## src/rtl/wb_rr_arbiter.sv

```systemverilog
// wb_rr_arbiter: round-robin Wishbone arbiter for NUM_MASTERS masters and one
// shared slave bus. A master keeps the bus for as long as it holds cyc, so
// locked multi-transfer sequences are not split. The slave's request signals
// are muxed from the granted master, and responses go back to that master only.
// A per-transfer watchdog forces err on a strobe that nobody answers.
//
// Handshake: a transfer is live while s_cyc_o & s_stb_o are high. It
// completes in the cycle the slave raises exactly one of ack/err/rty.
// Responses count only while the granted master holds cyc and stb; at any
// other time (idle, stb low) they are dropped. A response seen in a cycle
// with no live request is discarded and reaches no master.
module wb_rr_arbiter #(
  parameter int NUM_MASTERS = 4,
  parameter int DATA_WIDTH  = 128,
  parameter int ADDR_WIDTH  = 32,
  parameter int SEL_WIDTH   = DATA_WIDTH / 8,
  parameter int TIMEOUT     = 64
) (
  input  logic                              clk,
  input  logic                              rst,
  // master side
  input  logic [NUM_MASTERS*ADDR_WIDTH-1:0] m_adr_i,
  input  logic [NUM_MASTERS*DATA_WIDTH-1:0] m_dat_i,
  output logic [DATA_WIDTH-1:0]             m_dat_o,
  input  logic [NUM_MASTERS-1:0]            m_we_i,
  input  logic [NUM_MASTERS*SEL_WIDTH-1:0]  m_sel_i,
  input  logic [NUM_MASTERS-1:0]            m_stb_i,
  input  logic [NUM_MASTERS-1:0]            m_cyc_i,
  output logic [NUM_MASTERS-1:0]            m_ack_o,
  output logic [NUM_MASTERS-1:0]            m_err_o,
  output logic [NUM_MASTERS-1:0]            m_rty_o,
  // slave side
  output logic [ADDR_WIDTH-1:0]             s_adr_o,
  output logic [DATA_WIDTH-1:0]             s_dat_o,
  input  logic [DATA_WIDTH-1:0]             s_dat_i,
  output logic                              s_we_o,
  output logic [SEL_WIDTH-1:0]              s_sel_o,
  output logic                              s_stb_o,
  output logic                              s_cyc_o,
  input  logic                              s_ack_i,
  input  logic                              s_err_i,
  input  logic                              s_rty_i,
  // status
  output logic [NUM_MASTERS-1:0]            grant_o
);

  localparam int IDX_W = (NUM_MASTERS > 1) ? $clog2(NUM_MASTERS) : 1;

  typedef enum logic {
    IDLE    = 1'b0,
    GRANTED = 1'b1
  } state_t;

  // Arbiter state. g_q is the granted master. last_q is the most recent
  // winner, so the rotation puts the master just served at the back of the
  // queue. grant_q is the registered one-hot copy of g_q and reads all zero
  // when the arbiter is idle.
  state_t                 state_q;
  logic [IDX_W-1:0]       g_q;
  logic [IDX_W-1:0]       last_q;
  logic [NUM_MASTERS-1:0] grant_q;

  // Round-robin search result
  logic                   arb_found;
  logic [IDX_W-1:0]       arb_idx;
  int                     cand;
  logic [IDX_W-1:0]       cand_idx;

  // Signals of the currently granted master
  logic                   is_granted;
  logic                   cur_cyc;
  logic                   cur_stb;
  logic                   cur_we;
  logic [ADDR_WIDTH-1:0]  cur_adr;
  logic [DATA_WIDTH-1:0]  cur_dat;
  logic [SEL_WIDTH-1:0]   cur_sel;

  // Slave termination and watchdog interface
  logic                   slv_term;
  logic                   resp_ok;
  logic                   wd_fire;

  assign is_granted = (state_q == GRANTED);
  assign slv_term   = s_ack_i | s_err_i | s_rty_i;

  // Pick the first requester after last_q, wrapping modulo NUM_MASTERS. If
  // the granted master has just dropped cyc, last_q equals g_q, so that
  // master is tried last.
  always_comb begin
    arb_found = 1'b0;
    arb_idx   = last_q;
    cand      = 0;
    cand_idx  = '0;
    for (int i = 1; i <= NUM_MASTERS; i++) begin
      cand     = (int'(last_q) + i) % NUM_MASTERS;
      cand_idx = IDX_W'(cand);
      if (!arb_found && m_cyc_i[cand_idx]) begin
        arb_found = 1'b1;
        arb_idx   = cand_idx;
      end
    end
  end

  // Select the request signals of the granted master
  always_comb begin
    cur_cyc = m_cyc_i[g_q];
    cur_stb = m_stb_i[g_q];
    cur_we  = m_we_i[g_q];
    cur_adr = m_adr_i[g_q*ADDR_WIDTH +: ADDR_WIDTH];
    cur_dat = m_dat_i[g_q*DATA_WIDTH +: DATA_WIDTH];
    cur_sel = m_sel_i[g_q*SEL_WIDTH +: SEL_WIDTH];
  end

  // Arbiter FSM: take a grant from IDLE; hold it while the owner keeps cyc
  // high; when cyc drops, hand the bus over in the same edge or go idle.
  always_ff @(posedge clk) begin
    if (rst) begin
      state_q <= IDLE;
      g_q     <= '0;
      last_q  <= IDX_W'(NUM_MASTERS - 1);
      grant_q <= '0;
    end else begin
      case (state_q)
        IDLE: begin
          if (arb_found) begin
            state_q <= GRANTED;
            g_q     <= arb_idx;
            last_q  <= arb_idx;
            grant_q <= {{(NUM_MASTERS-1){1'b0}}, 1'b1} << arb_idx;
          end
        end
        GRANTED: begin
          if (!cur_cyc) begin
            if (arb_found) begin
              g_q     <= arb_idx;
              last_q  <= arb_idx;
              grant_q <= {{(NUM_MASTERS-1){1'b0}}, 1'b1} << arb_idx;
            end else begin
              state_q <= IDLE;
              grant_q <= '0;
            end
          end
        end
        default: begin
          state_q <= IDLE;
          grant_q <= '0;
        end
      endcase
    end
  end

  // Watchdog. cnt_q counts strobe cycles in a row that had no answer. When
  // the next strobe cycle would be number TIMEOUT, fire_q is set for that
  // cycle. That cycle's strobe is withdrawn and the master gets err instead.
  // A TIMEOUT of 1 acts like 2, because the forced-err cycle is registered.
  generate
    if (TIMEOUT > 0) begin : g_wd
      localparam int CW      = $clog2(TIMEOUT + 1);
      localparam int FIRE_AT = (TIMEOUT > 1) ? TIMEOUT - 1 : 1;

      logic [CW-1:0] cnt_q;
      logic [CW-1:0] cnt_d;
      logic          fire_q;
      logic          fire_d;

      // Next count: grows on an unanswered live strobe; any other cycle
      // (termination, stb low, handover, or the fire cycle itself) clears it
      always_comb begin
        cnt_d  = '0;
        fire_d = 1'b0;
        if (is_granted && cur_cyc && cur_stb && !fire_q && !slv_term) begin
          cnt_d = cnt_q + 1'b1;
          if (cnt_d == CW'(FIRE_AT)) begin
            fire_d = 1'b1;
          end
        end
      end

      // Watchdog registers
      always_ff @(posedge clk) begin
        if (rst) begin
          cnt_q  <= '0;
          fire_q <= 1'b0;
        end else begin
          cnt_q  <= cnt_d;
          fire_q <= fire_d;
        end
      end

      assign wd_fire = fire_q;
    end else begin : g_no_wd
      assign wd_fire = 1'b0;
    end
  endgenerate

  // Responses count only while the owner presents a transfer
  assign resp_ok = is_granted & cur_cyc & cur_stb;

  // Drive the slave port from the owner and route responses back to it only.
  // A real slave response in the watchdog cycle takes priority over the
  // forced err.
  always_comb begin
    s_cyc_o = 1'b0;
    s_stb_o = 1'b0;
    s_we_o  = 1'b0;
    s_adr_o = '0;
    s_dat_o = '0;
    s_sel_o = '0;
    m_ack_o = '0;
    m_err_o = '0;
    m_rty_o = '0;
    if (is_granted) begin
      s_cyc_o      = cur_cyc;
      s_stb_o      = cur_stb & ~wd_fire;
      s_we_o       = cur_we;
      s_adr_o      = cur_adr;
      s_dat_o      = cur_dat;
      s_sel_o      = cur_sel;
      m_ack_o[g_q] = resp_ok & s_ack_i;
      m_rty_o[g_q] = resp_ok & s_rty_i;
      m_err_o[g_q] = (resp_ok & s_err_i)
                   | (wd_fire & ~(resp_ok & (s_ack_i | s_rty_i)));
    end
  end

  assign m_dat_o = s_dat_i;
  assign grant_o = grant_q;

endmodule

```

## config.mk

```make
export PLATFORM = asap7
export DESIGN_NAME = wb_rr_arbiter
export DESIGN_NICKNAME = d
export VERILOG_FILES = /design/src/rtl/wb_rr_arbiter.sv
export SDC_FILE = /design/constraint.sdc
export NUM_CORES = 1
export LEC_CHECK = 0
export BUFFER_PORTS_ARGS = -buffer_cell BUFx2_ASAP7_75t_R
export CELL_PAD_IN_SITES_DETAIL_PLACEMENT = 1
export CELL_PAD_IN_SITES_GLOBAL_PLACEMENT = 2
export CORE_AREA = 1.5 1.5 38.2 38.4
export CORNER = BC
export CTS_CLUSTER_SIZE = 40
export DETAILED_ROUTE_END_ITERATION = 8
export DIE_AREA = 0 0 39.7 39.9
export GPL_ROUTABILITY_DRIVEN = 1
export GPL_TIMING_DRIVEN = 0
export PLACE_DENSITY = 0.58
export SYNTH_ARGS = -nofsm -noshare
export SYNTH_HDL_FRONTEND = slang
export SYNTH_SLANG_ARGS = --single-unit
```

## constraint.sdc

```tcl
# times in ps, capacitances in fF
create_clock -name clk -period 303 [get_ports clk]
set_input_delay 30.3 -clock clk [delete_from_list [all_inputs] [get_ports clk]]
set_output_delay 30.3 -clock clk [all_outputs]
set_load 2 [all_outputs]
```

## asap7_excerpts/config.mk

```make
# From asap7/config.mk (excerpt)
# The design's config.mk overrides what is set with ?=.
export DONT_USE_CELLS          = *x1p*_ASAP7* *xp*_ASAP7*
export DONT_USE_CELLS          += SDF* ICG*
export IO_PLACER_H             ?= M4
export IO_PLACER_V             ?= M5
export PLACE_DENSITY ?= 0.60
export MIN_ROUTING_LAYER       ?= M2
export MIN_CLK_ROUTING_LAYER   ?= M4
export MAX_ROUTING_LAYER       ?= M7
```

## asap7_excerpts/tech.lef

```lef
# From asap7/lef/asap7_tech_1x_201209.lef (excerpt)
LAYER M2
  TYPE ROUTING ;
  DIRECTION HORIZONTAL ;
  WIDTH 0.018 ;
  PITCH 0.045 0.036 ;
END M2
LAYER M3
  TYPE ROUTING ;
  DIRECTION VERTICAL ;
  PITCH 0.036 ;
  WIDTH 0.018 ;
END M3
LAYER M4
  TYPE ROUTING ;
  DIRECTION HORIZONTAL ;
  PITCH 0.048 ;
  WIDTH 0.024 ;
END M4
LAYER M5
  TYPE ROUTING ;
  DIRECTION VERTICAL ;
  PITCH 0.048 ;
  WIDTH 0.024 ;
END M5
LAYER M6
  TYPE ROUTING ;
  DIRECTION HORIZONTAL ;
  PITCH 0.064 ;
  WIDTH 0.032 ;
END M6
LAYER M7
  TYPE ROUTING ;
  DIRECTION VERTICAL ;
  PITCH 0.064 ;
  WIDTH 0.032 ;
  TYPE ROUTING ;
  DIRECTION VERTICAL ;
END M7
# From asap7/lef/asap7sc7p5t_28_R_1x_220121a.lef (excerpt)
SITE asap7sc7p5t
  CLASS CORE ;
  SIZE 0.054 BY 0.270 ;
END asap7sc7p5t
```

## asap7_excerpts/setRC.tcl

```tcl
# From asap7/setRC.tcl (excerpt)
# kohm/um and fF/um, for estimates until the routed wires are extracted.
set_layer_rc -layer M2 -resistance 4.62311E-02 -capacitance 1.84542E-01
set_layer_rc -layer M3 -resistance 3.63251E-02 -capacitance 1.53955E-01
set_layer_rc -layer M4 -resistance 2.03083E-02 -capacitance 1.89434E-01
set_layer_rc -layer M5 -resistance 1.93005E-02 -capacitance 1.71593E-01
set_layer_rc -layer M6 -resistance 1.18619E-02 -capacitance 1.76146E-01
set_layer_rc -layer M7 -resistance 1.25311E-02 -capacitance 1.47030E-01
set_wire_rc -signal -resistance 3.23151E-02 -capacitance 1.73323E-01
set_wire_rc -clock -resistance 5.13971E-02 -capacitance 1.44549E-01
```

## asap7_excerpts/cells.lib

```liberty
/* Excerpt of the cell library that the flow read, with its values unchanged. It holds, for a
   selection of cell families, the type with the most instances after synthesis. Some cells of the
   worst setup path after layout are included. Delay tables are given for some arcs of that path. Of
   an arc's conditions, only those that set its delay on the path are kept. The other tables are
   samples, cut to their first index points. All files have the units and conditions of the first.
   Other cells, attributes and tables are omitted. */
/* asap7/lib/NLDM/asap7sc7p5t_AO_RVT_FF_nldm_211120.lib.gz */
library (asap7sc7p5t_AO_RVT_FF_nldm_211120) {
  delay_model : table_lookup;
  capacitive_load_unit (1,ff);
  leakage_power_unit : "1pW";
  time_unit : "1ps";
  voltage_unit : "1V";
  nom_temperature : 0;
  nom_voltage : 0.77;
  operating_conditions (PVT_0P77V_0C) {
    process : 1;
    temperature : 0;
    voltage : 0.77;
  }
  lu_table_template (delay_template_7x7_x1) {
    variable_1 : input_net_transition;
    variable_2 : total_output_net_capacitance;
  }
  cell (AO21x1_ASAP7_75t_R) {
    area : 0.08748;
    leakage_power () {
      value : 82.0151;
    }
    pin (Y) {
      direction : output;
      function : "(A1 * A2) + (B)";
      timing () {
        related_pin : "B";
        timing_sense : positive_unate;
        timing_type : combinational;
        when : "(!A1 * A2)";
        cell_fall (delay_template_7x7_x1) {
          index_1 ("5, 10, 20, 40, 80, 160, 320");
          index_2 ("0.72, 1.44, 2.88, 5.76, 11.52, 23.04, 46.08");
          values ( \
            "14.9859, 17.1689, 20.9613, 27.8794, 41.2786, 67.9014, 121.083", \
            "16.1007, 18.2854, 22.0666, 28.9953, 42.4014, 69.0261, 122.209", \
            "18.1893, 20.3957, 24.1997, 31.1317, 44.5267, 71.1549, 124.335", \
            "21.4145, 23.7052, 27.5874, 34.5734, 48.0512, 74.688, 127.859", \
            "26.231, 28.6314, 32.6428, 39.769, 53.2913, 80.0352, 133.199", \
            "33.7709, 36.3984, 40.5847, 47.8101, 61.3779, 88.0961, 141.433", \
            "45.2899, 48.1824, 52.787, 60.49, 74.245, 101.124, 154.347" \
          );
        }
      }
    }
    pin (A1) {
      direction : input;
      capacitance : 0.620008;
    }
    pin (A2) {
      direction : input;
      capacitance : 0.634173;
    }
    pin (B) {
      direction : input;
      capacitance : 0.634463;
    }
  }
}
/* asap7/lib/NLDM/asap7sc7p5t_INVBUF_RVT_FF_nldm_220122.lib.gz */
library (asap7sc7p5t_INVBUF_RVT_FF_nldm_211120) {
  lu_table_template (delay_template_7x7_x1) {
    variable_1 : input_net_transition;
    variable_2 : total_output_net_capacitance;
  }
  cell (BUFx2_ASAP7_75t_R) {
    area : 0.0729;
    leakage_power () {
      value : 86.9786;
    }
    pin (Y) {
      direction : output;
      function : "A";
    }
    pin (A) {
      direction : input;
      capacitance : 0.577042;
    }
  }
  cell (BUFx3_ASAP7_75t_R) {
    area : 0.08748;
    pin (Y) {
      direction : output;
      function : "A";
      timing () {
        related_pin : "A";
        timing_sense : positive_unate;
        timing_type : combinational;
        cell_fall (delay_template_7x7_x1) {
          index_1 ("5, 10, 20, 40, 80, 160, 320");
          index_2 ("1.44, 2.88, 5.76, 11.52, 23.04, 46.08, 92.16");
          values ( \
            "12.1753, 13.7857, 16.5021, 21.2998, 30.376, 48.2728, 83.9723", \
            "13.7892, 15.4008, 18.1104, 22.91, 31.9999, 49.9048, 85.5989", \
            "16.8735, 18.4813, 21.196, 26.0084, 35.091, 52.977, 88.6855", \
            "21.4569, 23.1935, 26.0286, 30.9357, 40.0614, 57.9568, 93.6266", \
            "27.9178, 29.7985, 32.795, 37.8172, 47.0131, 64.9496, 100.498", \
            "36.7644, 38.8452, 42.1467, 47.4446, 56.6964, 74.5096, 110.114", \
            "49.6091, 51.953, 55.6697, 61.3955, 71.0156, 88.8578, 124.479" \
          );
        }
      }
    }
    pin (A) {
      direction : input;
      capacitance : 0.693513;
    }
  }
}
/* asap7/lib/NLDM/asap7sc7p5t_SIMPLE_RVT_FF_nldm_211120.lib.gz */
library (asap7sc7p5t_SIMPLE_RVT_FF_nldm_250407) {
  power_lut_template (power_template_7x7) {
    variable_1 : input_transition_time;
    variable_2 : total_output_net_capacitance;
  }
  cell (AND2x2_ASAP7_75t_R) {
    area : 0.08748;
    cell_leakage_power : 91.3895;
    leakage_power () {
      value : 91.3895;
    }
    pin (Y) {
      direction : output;
      function : "(A * B)";
      internal_power () {
        related_pin : "B";
        rise_power (power_template_7x7) {
          index_1 ("5, 10, 20");
          index_2 ("1.44, 2.88");
          values ( \
            "0.577474, 0.596758", \
            "0.568742, 0.585598", \
            "0.557753, 0.568179" \
          );
        }
      }
    }
    pin (A) {
      direction : input;
      capacitance : 0.565527;
    }
    pin (B) {
      direction : input;
      capacitance : 0.577011;
    }
  }
}
```

**Word level (Yosys, flattened, before mapping)**

Cells that the tools add are included.

- $lt $le $gt $ge: 6
- $add $sub $neg: 5
- Mux-type cells: 47
- Bitwise gates (word level): 19
- Equality and inequality tests: 3
- Shifts and indexed selects: 4
- Reduce and logical (&&, ||, !) cells: 15

Operator list:

| operator | number |
|---|---|
| 512-bit by 10-bit indexed part select with 128-bit output | 1 |
| 128-bit 2-to-1 mux | 1 |
| 128-bit by 8-bit indexed part select with 32-bit output | 1 |
| 64-bit by 7-bit indexed part select with 16-bit output | 1 |
| 32-bit 2-to-1 mux | 1 |
| 4-bit 2-to-1 mux | 6 |
| 1-bit 2-to-1 mux | 18 |
| 16-bit 2-to-1 mux | 1 |
| 2-bit 2-to-1 mux | 8 |
| 2-bit by 3-bit < comparator with 1-bit output, second input constant | 5 |
| 1-bit binary-select mux with 2-bit select | 7 |
| 4-bit bitwise AND | 3 |
| 1-bit bitwise AND | 8 |
| 1-bit logical AND | 8 |
| 2-bit case mux with 2 select lines | 2 |
| 4-bit case mux with 2 select lines | 1 |
| 7-bit by 1-bit adder with 7-bit output, second input constant | 1 |
| 7-bit by 6-bit == test with 1-bit output, second input constant | 1 |
| 1-bit zero test | 5 |
| 2-bit by 1-bit adder with 2-bit output, second input constant | 2 |
| 2-bit adder, second input constant | 2 |
| 2-bit inequality test, second input constant | 2 |
| 1-bit NOT | 4 |
| 1-bit OR | 4 |
| 6 further kinds | 6 |

- Bits of input ports: 849
- Bits in registers: 17
- Output and inout bits: 323

**Depth between registers and ports, before layout**

- Depth in word-level cells: 17
- Gate-level depth with buffers: 7

**Least setup slack after synthesis**

Ideal clock, no wire load.

- Path type: reg2out
- Start point: register g_q[1]
- End point: output s_dat_o[100]
- Arrival time: 174.0 ps
- Data required time: 272.7 ps
- Cell stages (with the launch flop): 8
- Path slack: 98.7 ps
- Path through: DFFHQNx1 > BUFx6f > BUFx4f > BUFx3 > BUFx2 > AND2x2 > AO21x1 > OA211x2

- Longest elaborated chain between the ends: 2

Ends and longest elaborated chain:

| what | RTL line | RTL |
|---|---|---|
| start: declaration | 59 | `logic [IDX_W-1:0] g_q;` |
| start signal: assignment | 127 | `g_q <= arb_idx;` |
| start signal: assignment | 135 | `g_q <= arb_idx;` |
| 512-bit by 10-bit indexed part select with 128-bit output | 110 | `cur_dat = m_dat_i[g_q*DATA_WIDTH +: DATA_WIDTH];` |
| 128-bit 2-to-1 mux | 212 | `if (is_granted) begin` |
| end: declaration | 34 | `output logic [DATA_WIDTH-1:0] s_dat_o,` |

Every way passes these cells.

**Worst setup path in the final report**

- Start point: register g_q[1]
- End point: output s_dat_o[76]

Same word-level chain as after synthesis.

**The excerpt's cells in the synthesized netlist**

Instances and area:

| cell | number | area of all instances (µm²) |
|---|---|---|
| AND2x2 | 371 | 32.455 |
| AO21x1 | 359 | 31.405 |
| BUFx2 | 246 | 17.933 |
| BUFx3 | 19 | 1.662 |
| other types (25) | 460 | 49.878 |
| total | 1455 | 133.334 |

**Cell delays on the worst setup path of the routed design**

Loads are pin plus wire capacitance. Wire resistance can move a delay away from a plain table lookup.

- Path type: reg2out
- Clock arrival at the launching flip-flop: 34.6 ps

Arc by arc:

| cell | pins | transitions | wire delay to the input (ps) | input slew (ps) | output load (fF) | arc delay (ps) |
|---|---|---|---|---|---|---|
| DFFHQNx1 | CLK->QN | rise->fall | 0.0 | 10.7 | 3.86 | 46.1 |
| BUFx6f | A->Y | fall->fall | 0.3 | 30.5 | 8.20 | 21.0 |
| BUFx12f | A->Y | fall->fall | 2.0 | 13.4 | 10.39 | 14.5 |
| BUFx6f | A->Y | fall->fall | 6.9 | 23.6 | 13.28 | 19.1 |
| BUFx3 | A->Y | fall->fall | 7.6 | 28.7 | 4.17 | 21.5 |
| AND2x2 | A->Y | fall->fall | 0.7 | 11.7 | 1.21 | 16.6 |
| AO21x1 | B->Y | fall->fall | 0.2 | 6.8 | 0.85 | 15.7 |
| OR2x2 | B->Y | fall->fall | 0.1 | 8.2 | 0.62 | 15.8 |
| OA211x2 | B->Y | fall->fall | 0.0 | 6.2 | 2.01 | 26.9 |
| BUFx2 | A->Y | fall->fall | 0.6 | 13.0 | 2.92 | 17.9 |

- Arrival time: 269.0 ps
- Data required time: 272.7 ps
- Path slack: 3.7 ps

==> impl_results.md <==
* Hold Path Class: input pin to register
* Psw at just over 1000 µW
* Req. time, crit path at 273 ps
* Clk pwr share at 0.033
* Worst slew pin tran at 81.9 ps
* Die H at approximately 40 µm
* Die area at 1580 µm²
* Avg Vias per Cell at 6.82
* Share of layout cells above drive strength 1 at 0.825
* Reg area at around 5.0 µm²
* Pint at 1300 µW
* Max Freq at 3340 MHz
* Tot GR Track Use at 0.0974
* Filler instances at 7066
* Seq/Total Area, Yosys at 0.0372
* Most common flop cell mapped by yosys: DFFHQNx1
* GRT overflow at 0
* Max Slew Vio Count at 0
* RSZ-0062 raised after global routing: yes
* Minimum clock period at 299 ps
* CTS Sinks at 17
* Post-synth top area cell: AND2x2
* Syn avg cell area at 0.0916 µm²
* Synth async-reset ratio at 0
* I/O pin cnt at 1172
* Core Footprint at 1350 µm²
* Non-filler cells, final at 2857
* M3 routed WL at around 5.6 mm
* Hold Violations, Final at 0
* Port bufs at 1043
* Crit end category: primary output
* Worst r2r src: g_q[1]$_SDFFE_PP0P_
* Final period utilization at 0.988
* Post-Syn Nets at 2304
* Slew Limit Headroom at 0.744
* Max Cap Viol at 0
* Min-delay src: rst
* Synthesized area at 133 µm²
* # rows at 136
* CTS Root Cell: BUFx8
* Drt pass-1 iters at 3
* Logic pwr share at 0.923
* Via Count at 19.5k
* Hold depth at 2
* N_diodes at 0
* Reg-to-Reg End: g_wd.fire_q$_SDFF_PP0_
* Drt total wl at 13.7 mm
* # setup viols final at 0
* # hold bufs at CTS at 0
* Vias in the first global route at 18.1k
* Arr. time, crit path at 269 ps
* Post-DP HPWL at 12.3 mm
* Area delta synth->final at 68.0%
* Switching part of the total power at 0.439
* DRT M2 WL at 4.87 mm
* YS warnings at 1
* Initial DRC Count at roughly 280
* Area of the multi-input gates at 108 µm²
* Worst Hold End: g_q[0]$_SDFFE_PP0P_
* P per Cell Area at 10400 nW/µm²
* CTS tree: built
* First-pass GRT wire length at 17.0 mm
* Crit Path Max Fanout at 7
* Pin count of the biggest net entering global routing at 20
* GP Congestion at slightly above 0.6
* Count leader, synth: AND2x2
* Status: finished clean
* Seq cells post-synth at 17
* VDD IR-drop max at 1910 µV
* Total clock buffers created by CTS at 3
* Largest cells by area after synthesis: AND2x2, AO21x1, OA211x2, BUFx2, OR2x2
* Drt wl/cell at roughly 4.8 µm
* Dpl cells at 2839
* Share of Yosys cell area claimed by the top area cell type at 0.243
* Worst-skew pair later-pin latency at 35 ps
* Seq pwr share at 0.044
* Post-DRT Antenna Nets at 0
* Initial core utilization at 0.0990
* H-tree Lvls at 1
* Max Clock Skew at about 1.3 ps
* Clock slew seen by the registers of the worst setup and hold paths at 11 ps
* Cell count after synthesis at 1455
* Leakage at 0.159 µW
* Internal reg-to-reg setup slack at between 90 and 100 ps
* Critical path type: register to primary output
* Commonest cells post-synth: AND2x2, AO21x1, BUFx2
* Hold WS at 13.8 ps
* DRC at 0
* Die W at 39.7 µm
* Deepest clock path buffer count at 2
* Wire length on M4 at 2.17 mm
* Layout Nets at 3366
* Synth cell types at 29
* Crit start category: register
* R2R depth at 7
-- per-layer routing --
layer | global-route usage | vias up
M1 | - | 6993
M4 | 0.0758 | 575
M5 | 0.0462 | 2
M6 | 0 | 0
M2 | 0.189 | 10100
M3 | 0.173 | 1804
M7 | 0 | -
-- worst max-delay path, stage by stage, from the launching register on --
cell      delay (ps)
DFFHQNx1          46
BUFx6f            21
BUFx12f           15
BUFx6f            19
BUFx3             21
AND2x2            17
AO21x1            16
OR2x2             16
OA211x2           27
BUFx2             18
-- state kept, by name (all words and copies together) (netlist names) --
signal / flops
is_granted: 1
g_wd.fire_q: 1
grant_o: 4
g_q: 2
g_wd.cnt_q: 7
last_q: 2
-- how the worst max path moves through the flow --
stage / from / to / slack (ps) / depth (start not counted)
floorplan: g_q[1]$_SDFFE_PP0P_ / s_dat_o[100] / 99 / 7
global placement: g_q[1]$_SDFFE_PP0P_ / s_dat_o[121] / 9 / 8
detailed placement: g_q[1]$_SDFFE_PP0P_ / s_dat_o[121] / 13 / 7
CTS: g_q[1]$_SDFFE_PP0P_ / s_dat_o[55] / -4 / 7
global route: g_q[1]$_SDFFE_PP0P_ / s_dat_o[68] / -5 / 9
finish: g_q[1]$_SDFFE_PP0P_ / s_dat_o[76] / 4 / 9
-- layout make-up --
type,count,share of cell area
flip-flops and latches,17,0.0221
plain buffers,266,0.0980
inverters,15,0.00306
repair buffers,1058,0.347
multi-input cells,1156,0.483
clock buffers,4,0.00267
well taps,341,0.0444
-- timing repair --
| action | in CTS | in global routing |
|---|---|---|
| setup buffers | 1 | 7 |
| cloned | 0 | 7 |
| hold endpoints to repair | 0 | 0 |
| setup endpoints to repair | 124 | 114 |
| gates resized for setup | 26 | 75 |
| pin swaps | 0 | 7 |
-- logic make-up after synthesis --
kind of cell           after synthesis  synth area share
AO/OA/AOI/OAI                      555             0.408
XOR/XNOR                             2           0.00241
buffers and inverters              282             0.154
flip-flops                          17            0.0372
AND/OR/NAND/NOR                    599             0.398
-- through the flow --
step	area [µm²]	utilization	setup slack [ps]	power, µW	setup TNS [ps]
detailed placement	219	0.163	13.5	2210	0
CTS	221	0.164	-3.71	2310	-65.5
global route	224	0.166	-5.28	2440	-130
floorplan	133	-	98.7	1420	0
global placement	219	0.163	8.71	2210	0
finish	224	0.166	3.72	2320	0
-- placed cells by master, fill, tap and decap left out, types with 3 or more instances in the layout --
cell      instances
BUFx3            39
INVx1            13
OR3x1             6
AO32x1            8
DFFHQNx1         17
BUFx12f           5
AO21x2            4
BUFx2          1256
NAND2x1           7
AND2x2          365
BUFx4f            9
BUFx8             3
OA211x2         180
AO21x1          355
NOR2x1            9
OR2x2           183
AND2x4            6
BUFx6f           16
AND3x1           14
-- power groups by stage --
stage | Sequential [µW] | Clock, µW | Combinational, µW
finish | 102 | 77.7 | 2150
CTS | 101 | 78.4 | 2130
global placement | 104 | 0 | 2110
global route | 102 | 81.8 | 2250
floorplan | 103 | 0 | 1320
detailed placement | 104 | 0 | 2110
No activity file was read; power rests on OpenSTA's default activity.
